File: src/rtl/riscv_approx_issue_pkg.sv
// ============================================================================
//  Module  : riscv_approx_issue_pkg
//  Brief   : Shared types and constants for the approximate-ALU issue stage:
//            operator encoding widths, mask widths, CSR addresses, issue FSM
//            state enum and the bundled operation struct.
//  Revision: 1.0 - initial release
// ============================================================================
`default_nettype none

package riscv_approx_issue_pkg;

  // Widths shared with the approximate ALU
  localparam int APP_OP_WIDTH = 7;
  localparam int N_BIT_APPR   = 8;
  localparam int N_BIT_PREC   = 8;

  // Approximate ALU operator encodings used by the issue path
  localparam logic [APP_OP_WIDTH-1:0] APP_ADD    = 7'h00;
  localparam logic [APP_OP_WIDTH-1:0] APP_MULMAC = 7'h01;
  localparam logic [APP_OP_WIDTH-1:0] APP_DOT8   = 7'h02;
  localparam logic [APP_OP_WIDTH-1:0] APP_SLL    = 7'h03;

  // CSR map of the issue stage
  localparam logic [11:0] APPX_CSR_APPR = 12'h7C0;
  localparam logic [11:0] APPX_CSR_PREC = 12'h7C1;
  localparam logic [11:0] APPX_CSR_STAT = 12'h7C2;

  typedef enum logic [1:0] {
    ST_EMPTY = 2'd0,
    ST_FULL  = 2'd1,
    ST_DRAIN = 2'd2
  } approx_issue_state_e;

  typedef struct packed {
    logic [APP_OP_WIDTH-1:0] op;
    logic [31:0]             operand_a;
    logic [31:0]             operand_b;
    logic [31:0]             operand_c;
    logic [1:0]              short_signed;
    logic [4:0]              imm;
    logic [1:0]              dot_signed;
  } approx_op_t;

  // Status word layout: {29'b0, draining, pending, out_valid}
  function automatic logic [31:0] appx_stat_word(input logic drain,
                                                 input logic pending,
                                                 input logic out_valid);
    return {29'b0, drain, pending, out_valid};
  endfunction

endpackage

`default_nettype wire

File: src/rtl/riscv_approx_cfg_regs.sv
// ============================================================================
//  Module  : riscv_approx_cfg_regs
//  Brief   : Approximation/precision mask configuration. CSR writes land in
//            shadow registers and raise a pending flag; the issue FSM decides
//            when the shadows are copied into the active masks (apply_i).
//            Optional perf counters enabled by RISCV_APPROX_PERF_CNT_EN.
//  Revision: 1.0 - initial release
// ============================================================================
`default_nettype none

module riscv_approx_cfg_regs
  import riscv_approx_issue_pkg::*;
#(
  parameter logic [11:0] CSR_ADDR_APPR = APPX_CSR_APPR,
  parameter logic [11:0] CSR_ADDR_PREC = APPX_CSR_PREC,
  parameter logic [11:0] CSR_ADDR_STAT = APPX_CSR_STAT
) (
  input  logic                  clk,
  input  logic                  rst_n,
  input  logic                  csr_we_i,
  input  logic [11:0]           csr_addr_i,
  input  logic [31:0]           csr_wdata_i,
  output logic [31:0]           csr_rdata_o,
  input  logic                  apply_i,
  input  logic                  retire_i,
  input  logic                  out_valid_i,
  input  logic                  drain_i,
  output logic                  cfg_wr_o,
  output logic                  pending_o,
  output logic [N_BIT_APPR-1:0] approx_mask_o,
  output logic [N_BIT_PREC-1:0] precision_mask_o
);

  logic [N_BIT_APPR-1:0] shadow_appr_q, shadow_appr_d;
  logic [N_BIT_PREC-1:0] shadow_prec_q, shadow_prec_d;
  logic [N_BIT_APPR-1:0] active_appr_q, active_appr_d;
  logic [N_BIT_PREC-1:0] active_prec_q, active_prec_d;
  logic                  pending_q, pending_d;
  logic                  wr_appr, wr_prec;

  // Upper write-data bits are don't-care for mask widths below 32
  logic unused_ok;
  assign unused_ok = ^{csr_wdata_i, retire_i};

  // Shadow capture and apply; a write colliding with an apply keeps pending set
  always_comb begin
    wr_appr       = csr_we_i && (csr_addr_i == CSR_ADDR_APPR);
    wr_prec       = csr_we_i && (csr_addr_i == CSR_ADDR_PREC);
    shadow_appr_d = wr_appr ? csr_wdata_i[N_BIT_APPR-1:0] : shadow_appr_q;
    shadow_prec_d = wr_prec ? csr_wdata_i[N_BIT_PREC-1:0] : shadow_prec_q;
    active_appr_d = apply_i ? shadow_appr_q : active_appr_q;
    active_prec_d = apply_i ? shadow_prec_q : active_prec_q;
    if (wr_appr || wr_prec) begin
      pending_d = 1'b1;
    end else if (apply_i) begin
      pending_d = 1'b0;
    end else begin
      pending_d = pending_q;
    end
  end

  // Mask state; reset is exact arithmetic at full precision
  always_ff @(posedge clk or negedge rst_n) begin
    if (!rst_n) begin
      shadow_appr_q <= '0;
      shadow_prec_q <= '1;
      active_appr_q <= '0;
      active_prec_q <= '1;
      pending_q     <= 1'b0;
    end else begin
      shadow_appr_q <= shadow_appr_d;
      shadow_prec_q <= shadow_prec_d;
      active_appr_q <= active_appr_d;
      active_prec_q <= active_prec_d;
      pending_q     <= pending_d;
    end
  end

`ifdef RISCV_APPROX_PERF_CNT_EN
  localparam logic [11:0] CSR_ADDR_CNT_OPS  = CSR_ADDR_STAT + 12'd1;
  localparam logic [11:0] CSR_ADDR_CNT_APPR = CSR_ADDR_STAT + 12'd2;

  logic [31:0] cnt_ops_q, cnt_ops_d;
  logic [31:0] cnt_appr_q, cnt_appr_d;
  logic        cnt_clr;

  // Retire counters; a write to either counter address clears both
  always_comb begin
    cnt_clr    = csr_we_i && ((csr_addr_i == CSR_ADDR_CNT_OPS) ||
                              (csr_addr_i == CSR_ADDR_CNT_APPR));
    cnt_ops_d  = cnt_ops_q;
    cnt_appr_d = cnt_appr_q;
    if (cnt_clr) begin
      cnt_ops_d  = '0;
      cnt_appr_d = '0;
    end else if (retire_i) begin
      cnt_ops_d = cnt_ops_q + 32'd1;
      if (active_appr_q != '0) begin
        cnt_appr_d = cnt_appr_q + 32'd1;
      end
    end
  end

  // Counter registers
  always_ff @(posedge clk or negedge rst_n) begin
    if (!rst_n) begin
      cnt_ops_q  <= '0;
      cnt_appr_q <= '0;
    end else begin
      cnt_ops_q  <= cnt_ops_d;
      cnt_appr_q <= cnt_appr_d;
    end
  end
`endif

  // CSR readback, combinational on the address
  always_comb begin
    csr_rdata_o = '0;
    case (csr_addr_i)
      CSR_ADDR_APPR: csr_rdata_o[N_BIT_APPR-1:0] = shadow_appr_q;
      CSR_ADDR_PREC: csr_rdata_o[N_BIT_PREC-1:0] = shadow_prec_q;
      CSR_ADDR_STAT: csr_rdata_o = appx_stat_word(drain_i, pending_q, out_valid_i);
`ifdef RISCV_APPROX_PERF_CNT_EN
      CSR_ADDR_CNT_OPS:  csr_rdata_o = cnt_ops_q;
      CSR_ADDR_CNT_APPR: csr_rdata_o = cnt_appr_q;
`endif
      default:       csr_rdata_o = '0;
    endcase
  end

  assign cfg_wr_o         = wr_appr || wr_prec;
  assign pending_o        = pending_q;
  assign approx_mask_o    = active_appr_q;
  assign precision_mask_o = active_prec_q;

endmodule

`default_nettype wire

File: src/rtl/riscv_approx_issue.sv
// ============================================================================
//  Module  : riscv_approx_issue
//  Brief   : Single-entry issue register in front of the approximate ALU with
//            valid/ready handshakes. Mask updates are deferred to operation
//            boundaries so an in-flight operation never sees a mask change.
//            Optional perf counters: define RISCV_APPROX_PERF_CNT_EN.
//  Revision: 1.0 - initial release
// ============================================================================
`default_nettype none

module riscv_approx_issue
  import riscv_approx_issue_pkg::*;
#(
  parameter logic [11:0] CSR_ADDR_APPR = APPX_CSR_APPR,
  parameter logic [11:0] CSR_ADDR_PREC = APPX_CSR_PREC,
  parameter logic [11:0] CSR_ADDR_STAT = APPX_CSR_STAT
) (
  input  logic                    clk,
  input  logic                    rst_n,
  input  logic                    csr_we_i,
  input  logic [11:0]             csr_addr_i,
  input  logic [31:0]             csr_wdata_i,
  output logic [31:0]             csr_rdata_o,
  input  logic                    in_valid_i,
  output logic                    in_ready_o,
  input  logic [APP_OP_WIDTH-1:0] operator_i,
  input  logic [31:0]             operand_a_i,
  input  logic [31:0]             operand_b_i,
  input  logic [31:0]             operand_c_i,
  input  logic [1:0]              short_signed_i,
  input  logic [4:0]              imm_i,
  input  logic [1:0]              dot_signed_i,
  output logic                    out_valid_o,
  input  logic                    out_ready_i,
  output logic [APP_OP_WIDTH-1:0] alu_operator_o,
  output logic [31:0]             alu_operand_a_o,
  output logic [31:0]             alu_operand_b_o,
  output logic [31:0]             alu_operand_c_o,
  output logic [1:0]              alu_short_signed_o,
  output logic [4:0]              alu_imm_o,
  output logic [1:0]              alu_dot_signed_o,
  output logic [N_BIT_APPR-1:0]   approx_mask_o,
  output logic [N_BIT_PREC-1:0]   precision_mask_o,
  output logic                    busy_o
);

  approx_issue_state_e state_q, state_d;
  approx_op_t          op_q, op_d, in_op;
  logic                pending;
  logic                cfg_wr;
  logic                pend_set;
  logic                accept;
  logic                retire;
  logic                apply;

  assign in_op = '{op:           operator_i,
                   operand_a:    operand_a_i,
                   operand_b:    operand_b_i,
                   operand_c:    operand_c_i,
                   short_signed: short_signed_i,
                   imm:          imm_i,
                   dot_signed:   dot_signed_i};

  // The state register alone tells whether an operation is held
  assign out_valid_o = (state_q != ST_EMPTY);
  assign in_ready_o  = !pending && (!out_valid_o || out_ready_i);
  assign accept      = in_valid_i && in_ready_o;
  assign retire      = out_valid_o && out_ready_i;
  // Pending will be set next cycle (only used where no apply happens)
  assign pend_set    = pending || cfg_wr;
  assign busy_o      = out_valid_o || pending;

  // Issue FSM: a held op with pending config is DRAIN; apply at op boundaries
  always_comb begin
    state_d = state_q;
    apply   = 1'b0;
    case (state_q)
      ST_EMPTY: begin
        if (accept) begin
          state_d = pend_set ? ST_DRAIN : ST_FULL;
        end else if (pending) begin
          apply = 1'b1;
        end
      end
      ST_FULL: begin
        if (retire) begin
          if (accept) begin
            state_d = pend_set ? ST_DRAIN : ST_FULL;
          end else begin
            state_d = ST_EMPTY;
            apply   = pending;
          end
        end else if (pend_set) begin
          state_d = ST_DRAIN;
        end
      end
      ST_DRAIN: begin
        if (retire) begin
          apply   = 1'b1;
          state_d = ST_EMPTY;
        end
      end
      default: state_d = ST_EMPTY;
    endcase
  end

  // Operation register loads only on accept, so fields hold under backpressure
  always_comb begin
    op_d = accept ? in_op : op_q;
  end

  // State and operation registers
  always_ff @(posedge clk or negedge rst_n) begin
    if (!rst_n) begin
      state_q <= ST_EMPTY;
      op_q    <= '0;
    end else begin
      state_q <= state_d;
      op_q    <= op_d;
    end
  end

  riscv_approx_cfg_regs #(
    .CSR_ADDR_APPR (CSR_ADDR_APPR),
    .CSR_ADDR_PREC (CSR_ADDR_PREC),
    .CSR_ADDR_STAT (CSR_ADDR_STAT)
  ) u_cfg_regs (
    .clk              (clk),
    .rst_n            (rst_n),
    .csr_we_i         (csr_we_i),
    .csr_addr_i       (csr_addr_i),
    .csr_wdata_i      (csr_wdata_i),
    .csr_rdata_o      (csr_rdata_o),
    .apply_i          (apply),
    .retire_i         (retire),
    .out_valid_i      (out_valid_o),
    .drain_i          (state_q == ST_DRAIN),
    .cfg_wr_o         (cfg_wr),
    .pending_o        (pending),
    .approx_mask_o    (approx_mask_o),
    .precision_mask_o (precision_mask_o)
  );

  assign alu_operator_o     = op_q.op;
  assign alu_operand_a_o    = op_q.operand_a;
  assign alu_operand_b_o    = op_q.operand_b;
  assign alu_operand_c_o    = op_q.operand_c;
  assign alu_short_signed_o = op_q.short_signed;
  assign alu_imm_o          = op_q.imm;
  assign alu_dot_signed_o   = op_q.dot_signed;

endmodule

`default_nettype wire

File: config.mk
export PLATFORM = ihp-sg13g2
export DESIGN_NAME = riscv_approx_issue
export DESIGN_NICKNAME = d
export VERILOG_FILES = /design/src/rtl/riscv_approx_issue_pkg.sv /design/src/rtl/riscv_approx_cfg_regs.sv /design/src/rtl/riscv_approx_issue.sv
export SDC_FILE = /design/constraint.sdc
export NUM_CORES = 1
export LEC_CHECK = 0
export BUFFER_PORTS_ARGS = -buffer_cell sg13g2_buf_4
export CAP_MARGIN = 20
export CORE_MARGIN = 17
export CORE_UTILIZATION = 51
export CTS_CLUSTER_SIZE = 6
export DETAILED_ROUTE_END_ITERATION = 10
export PLACE_DENSITY = 0.95
export SLEW_MARGIN = 0
export SYNTH_ARGS = -nofsm -noshare
export SYNTH_HDL_FRONTEND = slang
export SYNTH_SLANG_ARGS = --single-unit
File: constraint.sdc
create_clock -name clk -period 2.3 [get_ports clk]
set_input_delay 0.23 -clock clk [delete_from_list [all_inputs] [get_ports clk]]
set_output_delay 0.23 -clock clk [all_outputs]
set_load 0.01 [all_outputs]
# --- Word level (Yosys, flattened, before mapping) ---
# Index checks and enable logic that the tools add are counted.
classes:
  eq_ne: 8
  n_reduce_logical: 15
  n_mux: 16
ops:
  columns: ["cell", "n"]
  rows:
  - ["12-bit by 11-bit equality test with 1-bit output, second input constant", 3]
  - ["8-bit one-hot mux with 3 select lines", 1]
  - ["2-bit 2-to-1 mux", 6]
  - ["1-bit 2-to-1 mux", 7]
  - ["2-bit one-hot mux with 3 select lines", 1]
  - ["1-bit logical AND", 5]
  - ["1-bit logical OR", 4]
  - ["2-bit inequality test, second input constant", 2]
  - ["2-bit nonzero test", 2]
  - ["3-bit inequality test, second input constant", 1]
  - ["1-bit one-hot mux with 3 select lines", 1]
  - ["3-bit AND reduction", 1]
  - ["2-bit by 1-bit equality test with 1-bit output, second input constant", 1]
  - ["2-bit equality test, second input constant", 1]
  - ["1-bit logical NOT", 2]
  - ["2-bit logical NOT", 1]
totals:
  in_bits: 161
  reg_bits: 147
  elab_cells: 52

# --- Logic depth before layout (Yosys ltp) ---
# Gate-level depths: netlist (run 1).
logic_depth:
  ltp_word: 10
  depth_mapped: 7

# --- Modules after synthesis ---
# A second synthesis (run 1) with hierarchy kept.
unflattened:
  cells_unflattened: 424
  area_unflattened_um2: 11233.0
modules_own_cells:
  columns: ["mod", "area_each_um2", "cells_each", "n_inst", "seq_area_each_um2"]
  rows:
  - ["riscv_approx_issue", 8295.4, 260, 1, 5584.7]
  - ["riscv_approx_cfg_regs", 2937.5, 164, 1, 1616.6]

# --- Worst setup path after synthesis (run 1) ---
# OpenSTA, ideal clock, no wires.
synth_timing:
  kind: "input port to output port"
  start: "in csr_addr_i[10]"
  end: "out csr_rdata_o[3]"
  n_path_buf: 1
  arrival_ps: 966
  cell_stages: 5
  slack_ps: 1104
  cell_sequence: "nor2b_2 -> nand4_1 -> or3_2 -> buf_2 -> a21oi_1"
synth_via:
  elab_chain_len: 2
synth_rtl:
  columns: ["item", "line_no", "rtl"]
  rows:
  - ["start, declared", "riscv_approx_issue.sv:21", "input logic [11:0] csr_addr_i,"]
  - ["12-bit by 11-bit equality test with 1-bit output", "riscv_approx_cfg_regs.sv:119", "case (csr_addr_i)"]
  - ["8-bit one-hot mux with 3 select lines (*)", "riscv_approx_cfg_regs.sv:119", null]
  - ["end, declared", "riscv_approx_issue.sv:23", "output logic [31:0] csr_rdata_o,"]
# Every way passes the cells marked *; elsewhere a longest branch is shown, timed or not.

# --- Worst setup path in the final report (run 1) ---
layout_timing:
  start: "reg state_q[1]"
  end: "reg op_q (netlist bit alu_operand_c_o[24])"
layout_via:
  elab_chain_len: 5
layout_rtl:
  columns: ["item", "line_no", "rtl"]
  rows:
  - ["start, declared", "riscv_approx_issue.sv:47", "approx_issue_state_e state_q, state_d;"]
  - ["start signal, assigned", "riscv_approx_issue.sv:118", "state_q <= state_d;"]
  - ["2-bit nonzero test", "riscv_approx_issue.sv:65", "assign out_valid_o = (state_q != ST_EMPTY);"]
  - ["1-bit logical NOT", "riscv_approx_issue.sv:66", "assign in_ready_o = !pending && (!out_valid_o || out_ready_i);"]
  - ["1-bit logical OR", "riscv_approx_issue.sv:66", null]
  - ["1-bit logical AND", "riscv_approx_issue.sv:66", null]
  - ["1-bit logical AND", "riscv_approx_issue.sv:67", "assign accept = in_valid_i && in_ready_o;"]
  - ["end signal, assigned", "riscv_approx_issue.sv:119", "op_q <= op_d;"]
  - ["end, declared", "riscv_approx_issue.sv:48", "approx_op_t op_q, op_d, in_op;"]
# Every way passes these cells.
# A chain may end at the register's enable or synchronous reset.

==> impl_metrics.env, run 1 <==
export IMPL_finalSetupViolCount=0
export IMPL_min_period_ps=1750
export IMPL_max_cap_violations=0
export IMPL_place_gp_congestion=0.610
export IMPL_antenna_found_initial=0
export IMPL_finalNetCount=934
export IMPL_skew_ps=7.70
export IMPL_io_pin_count=324
export IMPL_reg2reg_slack_ps=550
export IMPL_drtIter0Drc=316
export IMPL_cts_resized=0
export IMPL_hold_viol=0
export IMPL_wl_um=29300
export IMPL_taps=0
export IMPL_dr_wl_metal4_um=676
export IMPL_htree_num_levels=5
export IMPL_viasPerCell=5.82
export IMPL_routedWlPerCell_um=37.3
export IMPL_drt_metal2_wl_um=16300
export IMPL_cts_max_path_buffers=3
export IMPL_drv_fanout=1
export IMPL_vias=4562
export IMPL_design_area_um2=16600
export IMPL_worstPathRequired_ps=2540
export IMPL_syn_avg_cell_area_um2=26.1
export IMPL_worstSkewPairLatency_ps=370
export IMPL_startpoint_type="flop"
export IMPL_hold_buffers=0
export IMPL_min_path_type="primary input to flop"
export IMPL_grt_pass1_wl_um=42800
export IMPL_cts_tree="done"
export IMPL_synth_area_um2=11000
export IMPL_power_density_nw_per_um2=475
export IMPL_root_buffer="buf_8"
export IMPL_place_area_um2=15100
export IMPL_cp_top_family="buffers and inverters"
export IMPL_dpl_hpwl_um=22200
export IMPL_synthToLayoutAreaGrowth_pct=51.8
export IMPL_maxSlewViolCount=0
export IMPL_grt_max_degree=17
export IMPL_grt_pass1_vias=4873
export IMPL_drc=0
export IMPL_cp_common_cell="buf_1"
export IMPL_fp_dieH_um=181
export IMPL_cts_setup_buffers=0
export IMPL_arrival_ps=1990
export IMPL_peakVddDrop_v=0.00755
export IMPL_path_buf_inv=3
export IMPL_cts_buffers=49
export IMPL_yosysSeqAreaShare_pct=65.7
export IMPL_yosysWarnings=1
export IMPL_rows=38
export IMPL_fmax_ghz=0.572
export IMPL_synth_cell_type_count=21
export IMPL_crit_slowest_cell="o21ai_1"
export IMPL_design_core_area_um2=21000
export IMPL_die_x_um=181
export IMPL_rsz0062_at_grt="false"
export IMPL_violations="max-fanout violations"
export IMPL_n_antenna_cell=0
export IMPL_port_buffers=275
export IMPL_slew_headroom_pct=76.1
export IMPL_synth_seq_cells=147
export IMPL_period_share_pct=76.0
export IMPL_tns_ps=0
export IMPL_crit_path_max_incr_delay_ps=320
export IMPL_metal3_length_um=12300
export IMPL_p_leak_nw=469
export IMPL_path_depth=6
export IMPL_syn_inst=419
export IMPL_antenna_left=0
export IMPL_ys_flop_type="dfrbpq_1"
export IMPL_status="complete, but fails checks"
export IMPL_endpoint_kind="flop"
export IMPL_path_class="flop to flop"
export IMPL_drive_gt1_share_pct=42.7
export IMPL_crit_chain="nor2_1 > o21ai_1 > buf_2 > buf_1 > buf_1 > mux2_1"
export IMPL_dieArea_um2=32600
export IMPL_reg2reg_depth=6
export IMPL_cts_sinks=147
export IMPL_worstPathMaxFanout=8
export IMPL_overflow=0
export IMPL_clkTransAtPathRegs_ps=30
export IMPL_track_usage_pct=12.0
export IMPL_p_total_w=0.00790
export IMPL_whs_path_depth=2
export IMPL_start_util_pct=52.3
export IMPL_drtPass1Iterations=4
export IMPL_tightestPinTransition_ps=600
through the flow:
stage / hold WS [ps] / util (%) / std cells / setup WS (ps)
after floorplan: 299 / - / 442 / 1100
after global placement: 311 / 71.8 / 722 / 743
after detailed placement: 313 / 71.8 / 722 / 674
after CTS: 38.3 / 79.4 / 784 / 557
after global routing: 28.5 / 79.4 / 784 / 447
final: 57.0 / 79.4 / 784 / 552
final timing paths:
kind,start,end
max,state_q[1]$_DFFE_PN0P_,alu_operand_c_o[24]$_DFFE_PN0P_
min,operand_c_i[20],alu_operand_c_o[20]$_DFFE_PN0P_
max reg2reg,state_q[1]$_DFFE_PN0P_,alu_operand_c_o[24]$_DFFE_PN0P_
min reg2reg,alu_operand_a_o[22]$_DFFE_PN0P_,alu_operand_a_o[22]$_DFFE_PN0P_
max in group asynchronous,rst_n,alu_operand_c_o[13]$_DFFE_PN0P_
min in group asynchronous,rst_n,alu_operand_c_o[8]$_DFFE_PN0P_
area by class of cell:
cell class,count,area (um^2)
inverters,21,114
fillers,669,4330
clock buffers,49,1500
repair buffers,326,4390
flip-flops and latches,147,7200
clock inverters,13,70.8
multi-input cells,204,3180
tie cells,24,174
cells in the mapped netlist (3+ instances only):
| library cell | instances | area (um^2) |
|---|---|---|
| inv_1 | 21 | 114 |
| buf_2 | 9 | 81.6 |
| buf_1 | 26 | 189 |
| mux2_1 | 144 | 2610 |
| nor2_1 | 6 | 43.5 |
| nand2b_1 | 16 | 145 |
| dfrbpq_1 | 147 | 7200 |
| nand2_1 | 7 | 50.8 |
| a21oi_1 | 13 | 118 |
| o21ai_1 | 3 | 27.2 |
| buf_4 | 9 | 131 |
| nor2b_1 | 5 | 45.4 |
where the power goes:
part	internal [W]	switching (W)
clock	0.00208	0.000928
sequential	0.00380	0.000133
combinational	0.000595	0.000362
total	0.00647	0.00142
cells in the final DEF, fill, tap and decap left out, types with 4 or more instances in the layout:
cell	n
nand2_1	7
mux2_1	144
a21oi_1	13
buf_16	16
nand2b_1	16
inv_1	34
buf_8	34
buf_1	46
buf_2	4
dfrbpq_1	147
tielo	24
buf_4	275
nor2b_1	5
nor2_1	6
cell families after synthesis:
| group | after synthesis | share of synthesized area, % |
|---|---|---|
| AOI/OAI and AO/OA | 17 | 1.42 |
| buffers and inverters | 67 | 5.13 |
| DFF | 147 | 65.7 |
| muxes | 144 | 23.8 |
| other | 1 | 0.0662 |
| and+or+nand+nor | 43 | 3.79 |
registers in the layout (all words and copies together) (netlist names):
name                         flops
alu_dot_signed_o                 2
alu_operand_c_o                 32
u_cfg_regs.approx_mask_o         8
state_q                          2
alu_operator_o                   7
u_cfg_regs.shadow_prec_q         8
u_cfg_regs.pending_o             1
u_cfg_regs.precision_mask_o      8
alu_imm_o                        5
alu_short_signed_o               2
alu_operand_b_o                 32
alu_operand_a_o                 32
u_cfg_regs.shadow_appr_q         8
metal layers:
metal	global-route usage, %	vias to the layer above	part of all wire, %
Metal3	17.6	98	42
Metal5	0	-	0
Metal1	-	2231	-
Metal2	31.7	2233	56
Metal4	0.274	0	2.3
(Power assumes the default switching activity.)
==> run 2, diff against run 1 <==
Settings changed: CORE_UTILIZATION 51 to 47, PLACE_DENSITY 0.95 to 0.89.
Clock period 2.3 ns to 1.8 ns, I/O delays scaled along.
==> impl_metrics.env, run 2 (synthesis results as in run 1) <==
export IMPL_status="complete, but fails checks"
export IMPL_violations="max-fanout violations"
export IMPL_grt_pass1_wl_um=44900
export IMPL_period_share_pct=79.9
export IMPL_cts_tree="done"
export IMPL_power_density_nw_per_um2=567
export IMPL_cts_max_path_buffers=3
export IMPL_hold_buffers=63
export IMPL_tns_ps=0
export IMPL_fillers=660
export IMPL_tightestPinTransition_ps=472
export IMPL_antenna_found_initial=0
export IMPL_p_leak_nw=494
export IMPL_fin_ws_ps=361
export IMPL_hold_viol=0
export IMPL_peakVddDrop_v=0.0164
export IMPL_clkTransAtPathRegs_ps=30
export IMPL_fin_cells=888
export IMPL_cts_buffers=49
export IMPL_rows=39
export IMPL_taps=0
export IMPL_min_period_ps=1440
export IMPL_drtPass1Iterations=5
export IMPL_startpoint_type="flop"
export IMPL_finalNetCount=1038
export IMPL_finalSetupViolCount=0
export IMPL_min_path_type="primary input to flop"
export IMPL_dpl_hpwl_um=21200
export IMPL_worstPathMaxFanout=8
export IMPL_max_cap_violations=0
export IMPL_pre_cts_ws_ps=391
export IMPL_overflow=0
export IMPL_cts_resized=0
export IMPL_dp_cells=724
export IMPL_place_gp_congestion=0.603
export IMPL_synthToLayoutAreaGrowth_pct=67.2
export IMPL_n_antenna_cell=0
export IMPL_drive_gt1_share_pct=38.0
export IMPL_grt_max_degree=17
export IMPL_arrival_ps=1690
export IMPL_skew_ps=7.40
export IMPL_grt_pass1_vias=5238
export IMPL_fmax_ghz=0.695
export IMPL_worstSkewPairLatency_ps=370
export IMPL_worstPathRequired_ps=2050
export IMPL_endpoint_kind="flop"
export IMPL_wl_um=35500
export IMPL_rsz0062_at_grt="false"
export IMPL_antenna_left=0
export IMPL_drc=0
export IMPL_dieArea_um2=34800
export IMPL_drv_fanout=1
export IMPL_layout_commonest_cell="buf_4"
export IMPL_final_cell_mix="275 x buf_4, 147 x dfrbpq_1, 144 x mux2_1"
export IMPL_drt_metal2_wl_um=19700
export IMPL_port_buffers=275
export IMPL_fp_dieH_um=187
export IMPL_start_util_pct=48.8
export IMPL_io_pin_count=324
export IMPL_slew_headroom_pct=81.2
export IMPL_cts_setup_buffers=0
export IMPL_design_core_area_um2=22400
export IMPL_track_usage_pct=11.9
export IMPL_metal3_length_um=14100
export IMPL_cts_sinks=147
export IMPL_die_x_um=187
export IMPL_routedWlPerCell_um=39.9
export IMPL_drtIter0Drc=381
export IMPL_htree_num_levels=5
export IMPL_vias=5162
export IMPL_root_buffer="buf_8"
export IMPL_path_class="flop to flop"
export IMPL_viasPerCell=5.81
export IMPL_dr_wl_metal4_um=1620
export IMPL_maxSlewViolCount=0
[run 2: cell count changes in the layout (fill, tap and decap cells not counted)]
cell and change:
dlygate4sd3_1 +102, buf_2 +2
[run 2: critical path, cell delays in order, from the launching register on]
cell      delay [ps]
dfrbpq_1         240
nor2_1           100
o21ai_1          150
buf_8            130
buf_1            110
buf_1            110
buf_1            230
mux2_1           240
[run 2: through the flow]
| step | cell area, um^2 | power (W) | utilization, % | hold slack (ps) |
|---|---|---|---|---|
| 2_1_floorplan | 11100 | 0.00543 | - | 277 |
| 3_3_place_gp | 15100 | 0.00620 | 67.2 | 311 |
| 3_5_place_dp | 15100 | 0.00624 | 67.2 | 310 |
| 4_1_cts | 17700 | 0.0102 | 78.8 | 0.206 |
| 5_1_grt | 18300 | 0.0106 | 81.7 | -12.9 |
| 6_report | 18300 | 0.0104 | 81.7 | 9.07 |
[run 2: worst paths after layout]
path / start / to / slack (ps) / depth (start not counted)
setup / recovery: state_q[1]$_DFFE_PN0P_ / alu_operator_o[6]$_DFFE_PN0P_ / 360 / 7
hold / removal: operator_i[2] / alu_operator_o[2]$_DFFE_PN0P_ / 9 / 2
setup reg to reg: state_q[1]$_DFFE_PN0P_ / alu_operator_o[6]$_DFFE_PN0P_ / 360 / 7
hold reg to reg: alu_operand_c_o[10]$_DFFE_PN0P_ / alu_operand_c_o[10]$_DFFE_PN0P_ / 320 / 1
max in group asynchronous: rst_n / alu_operand_c_o[20]$_DFFE_PN0P_ / 1160 / 4
min in group asynchronous: rst_n / alu_operand_a_o[10]$_DFFE_PN0P_ / 40 / 1
[run 2: cell type report]
type,count,area [um^2],area share [%]
tie,24,174,0.951
clock buffer,49,1500,8.21
clock inverter,13,70.8,0.386
multi-input combinational,204,3180,17.4
inverter,21,114,0.624
sequential,147,7200,39.3
timing repair buffer,430,6070,33.1
[run 2: metal layers]
layer	part of all wire, %	GRT usage, %	vias to the layer above
Metal1	-	-	2439
Metal4	4.6	0.232	4
Metal2	56	31.7	2520
Metal5	0.034	0	-
Metal3	40	17.3	199
[run 2: report_power, final]
group / switching, W / internal [W]
clock: 0.00126 / 0.00266
combinational: 0.000537 / 0.000878
sequential: 0.000198 / 0.00486
==> run 3, diff against run 2 <==
Settings changed: CORE_UTILIZATION 47 to 43, PLACE_DENSITY 0.89 to 0.86.
Clock period 1.8 ns to 1.15 ns, I/O delays scaled along.
==> impl_metrics.env, run 3 (synthesis results as in run 1) <==
export IMPL_fmax_ghz=0.912
export IMPL_cts_tree="done"
export IMPL_layout_commonest_cell="buf_4"
export IMPL_final_cell_mix="281 x buf_4, 144 x mux2_1, 144 x dfrbpq_1"
export IMPL_arrival_ps=980
export IMPL_power_share_switching_pct=18.7
export IMPL_max_cap_violations=0
export IMPL_dr_wl_metal4_um=1430
export IMPL_finalSetupViolCount=0
export IMPL_grt_max_degree=17
export IMPL_drc=0
export IMPL_min_period_ps=1100
export IMPL_cts_buffers=49
export IMPL_grt_pass1_vias=5598
export IMPL_p_switching_w=0.00304
export IMPL_path_class="flop to output pin"
export IMPL_place_area_um2=15300
export IMPL_taps=0
export IMPL_r2r_start="u_cfg_regs.pending_o$_DFFE_PN0P_"
export IMPL_finalNetCount=1068
export IMPL_viasPerCell=5.65
export IMPL_htree_num_levels=5
export IMPL_crit_slowest_cell="dfrbpq_2"
export IMPL_worstPathRequired_ps=1030
export IMPL_tightestPinTransition_ps=266
export IMPL_worstSkewPairLatency_ps=370
export IMPL_crit_path_start="state_q[1]$_DFFE_PN0P_"
export IMPL_start_util_pct=44.5
export IMPL_vias=5185
export IMPL_root_buffer="buf_8"
export IMPL_synthToLayoutAreaGrowth_pct=73.3
export IMPL_antenna_found_initial=0
export IMPL_cts_max_path_buffers=3
export IMPL_cts_sinks=147
export IMPL_drt_metal2_wl_um=19200
export IMPL_port_buffers=275
export IMPL_p_total_w=0.0163
export IMPL_place_gp_congestion=0.591
export IMPL_startpoint_type="flop"
export IMPL_crit_path_max_incr_delay_ps=200
export IMPL_drtIter0Drc=305
export IMPL_wl_um=34200
export IMPL_tns_ps=0
export IMPL_track_usage_pct=12.1
export IMPL_min_delay_start="csr_we_i"
export IMPL_holdWs_ps=93.0
export IMPL_dpl_hpwl_um=21800
export IMPL_period_share_pct=95.3
export IMPL_overflow=0
export IMPL_io_pin_count=324
export IMPL_peakVddDrop_v=0.0136
export IMPL_drv_fanout=1
export IMPL_endpoint_kind="output pin"
export IMPL_drive_gt1_share_pct=40.5
export IMPL_p_int_w=0.0132
export IMPL_antenna_left=0
export IMPL_min_path_type="primary input to flop"
export IMPL_design_core_area_um2=24600
export IMPL_rows=41
export IMPL_skew_ps=6.38
export IMPL_crit_chain="buf_8 > nor2b_2 > a21oi_2 > nor2_2 > buf_8"
export IMPL_slew_headroom_pct=89.4
export IMPL_die_x_um=194
export IMPL_design_area_um2=19000
export IMPL_p_leak_nw=601
export IMPL_violations="max-fanout violations"
export IMPL_reg2reg_slack_ps=60
export IMPL_status="complete, but fails checks"
export IMPL_clockPowerShare_pct=37.3
export IMPL_worstPathMaxFanout=2
export IMPL_n_antenna_cell=0
export IMPL_power_density_nw_per_um2=856
export IMPL_grt_pass1_wl_um=49100
export IMPL_hold_viol=0
export IMPL_seqPwrFrac_pct=48.6
export IMPL_dieArea_um2=37500
export IMPL_metal3_length_um=13600
export IMPL_p_comb_share_pct=14.1
export IMPL_maxSlewViolCount=0
export IMPL_clkTransAtPathRegs_ps=30
export IMPL_fp_dieH_um=194
export IMPL_routedWlPerCell_um=37.2
export IMPL_drtPass1Iterations=4
export IMPL_cp_common_cell="buf_8"
-- run 3: critical path: cells and delay by family (launching register included) --
family,cells,cell delay [ps]
AOI/OAI and AO/OA,1,70
buffers and inverters,2,160
DFF,1,200
and+or+nand+nor,2,190
-- run 3: area by class of cell --
cell class | instances | area (um^2)
timing repair buffer | 460 | 6700
clock inverter | 13 | 70.8
inverter | 21 | 114
multi-input combinational | 204 | 3210
tie | 24 | 174
sequential | 147 | 7210
fill | 801 | 5640
clock buffer | 49 | 1500
-- run 3: layer usage --
| layer | track usage (%) | vias up | share of wire [%] |
|---|---|---|---|
| Metal5 | 0 | - | 0 |
| Metal4 | 0.628 | 0 | 4.2 |
| Metal3 | 16.9 | 146 | 40 |
| Metal2 | 32.5 | 2536 | 56 |
| Metal1 | - | 2503 | - |
-- run 3: per-stage QoR --
stage	instances	utilization [%]	setup WS (ps)
4_1_cts	917	76.8	-13.4
3_5_place_dp	732	62.1	9.09
6_report	918	77.1	53.9
2_1_floorplan	442	-	123
3_3_place_gp	731	62.1	48.7
5_1_grt	918	77.1	-20.2
-- run 3: power groups by stage --
stage / combinational (W) / sequential [W] / clock, W
after CTS: 0.00221 / 0.00786 / 0.00602
after global placement: 0.00186 / 0.00787 / 0
after detailed placement: 0.00191 / 0.00789 / 0
final: 0.00229 / 0.00790 / 0.00607
after global routing: 0.00240 / 0.00793 / 0.00638
after floorplan: 0.000546 / 0.00795 / 0
-- run 3: path summary, 6_finish.rpt --
kind	cells after the start	to
min in group asynchronous	2	u_cfg_regs.shadow_prec_q[4]$_DFFE_PN1P_
min reg2reg	1	alu_operand_b_o[3]$_DFFE_PN0P_
max in group asynchronous	4	alu_operand_c_o[31]$_DFFE_PN0P_
max reg2reg	6	alu_operand_c_o[31]$_DFFE_PN0P_
max	5	csr_rdata_o[2]
min	4	u_cfg_regs.pending_o$_DFFE_PN0P_
-- run 3: repair_timing --
action                                  4_1_cts  5_1_grt
gates resized for setup                       8       15
hold buffers                                123        0
pin swaps                                     0        2
endpoints found under the setup margin        3       88
setup buffers                                 0        1
hold endpoints to repair                    131        0
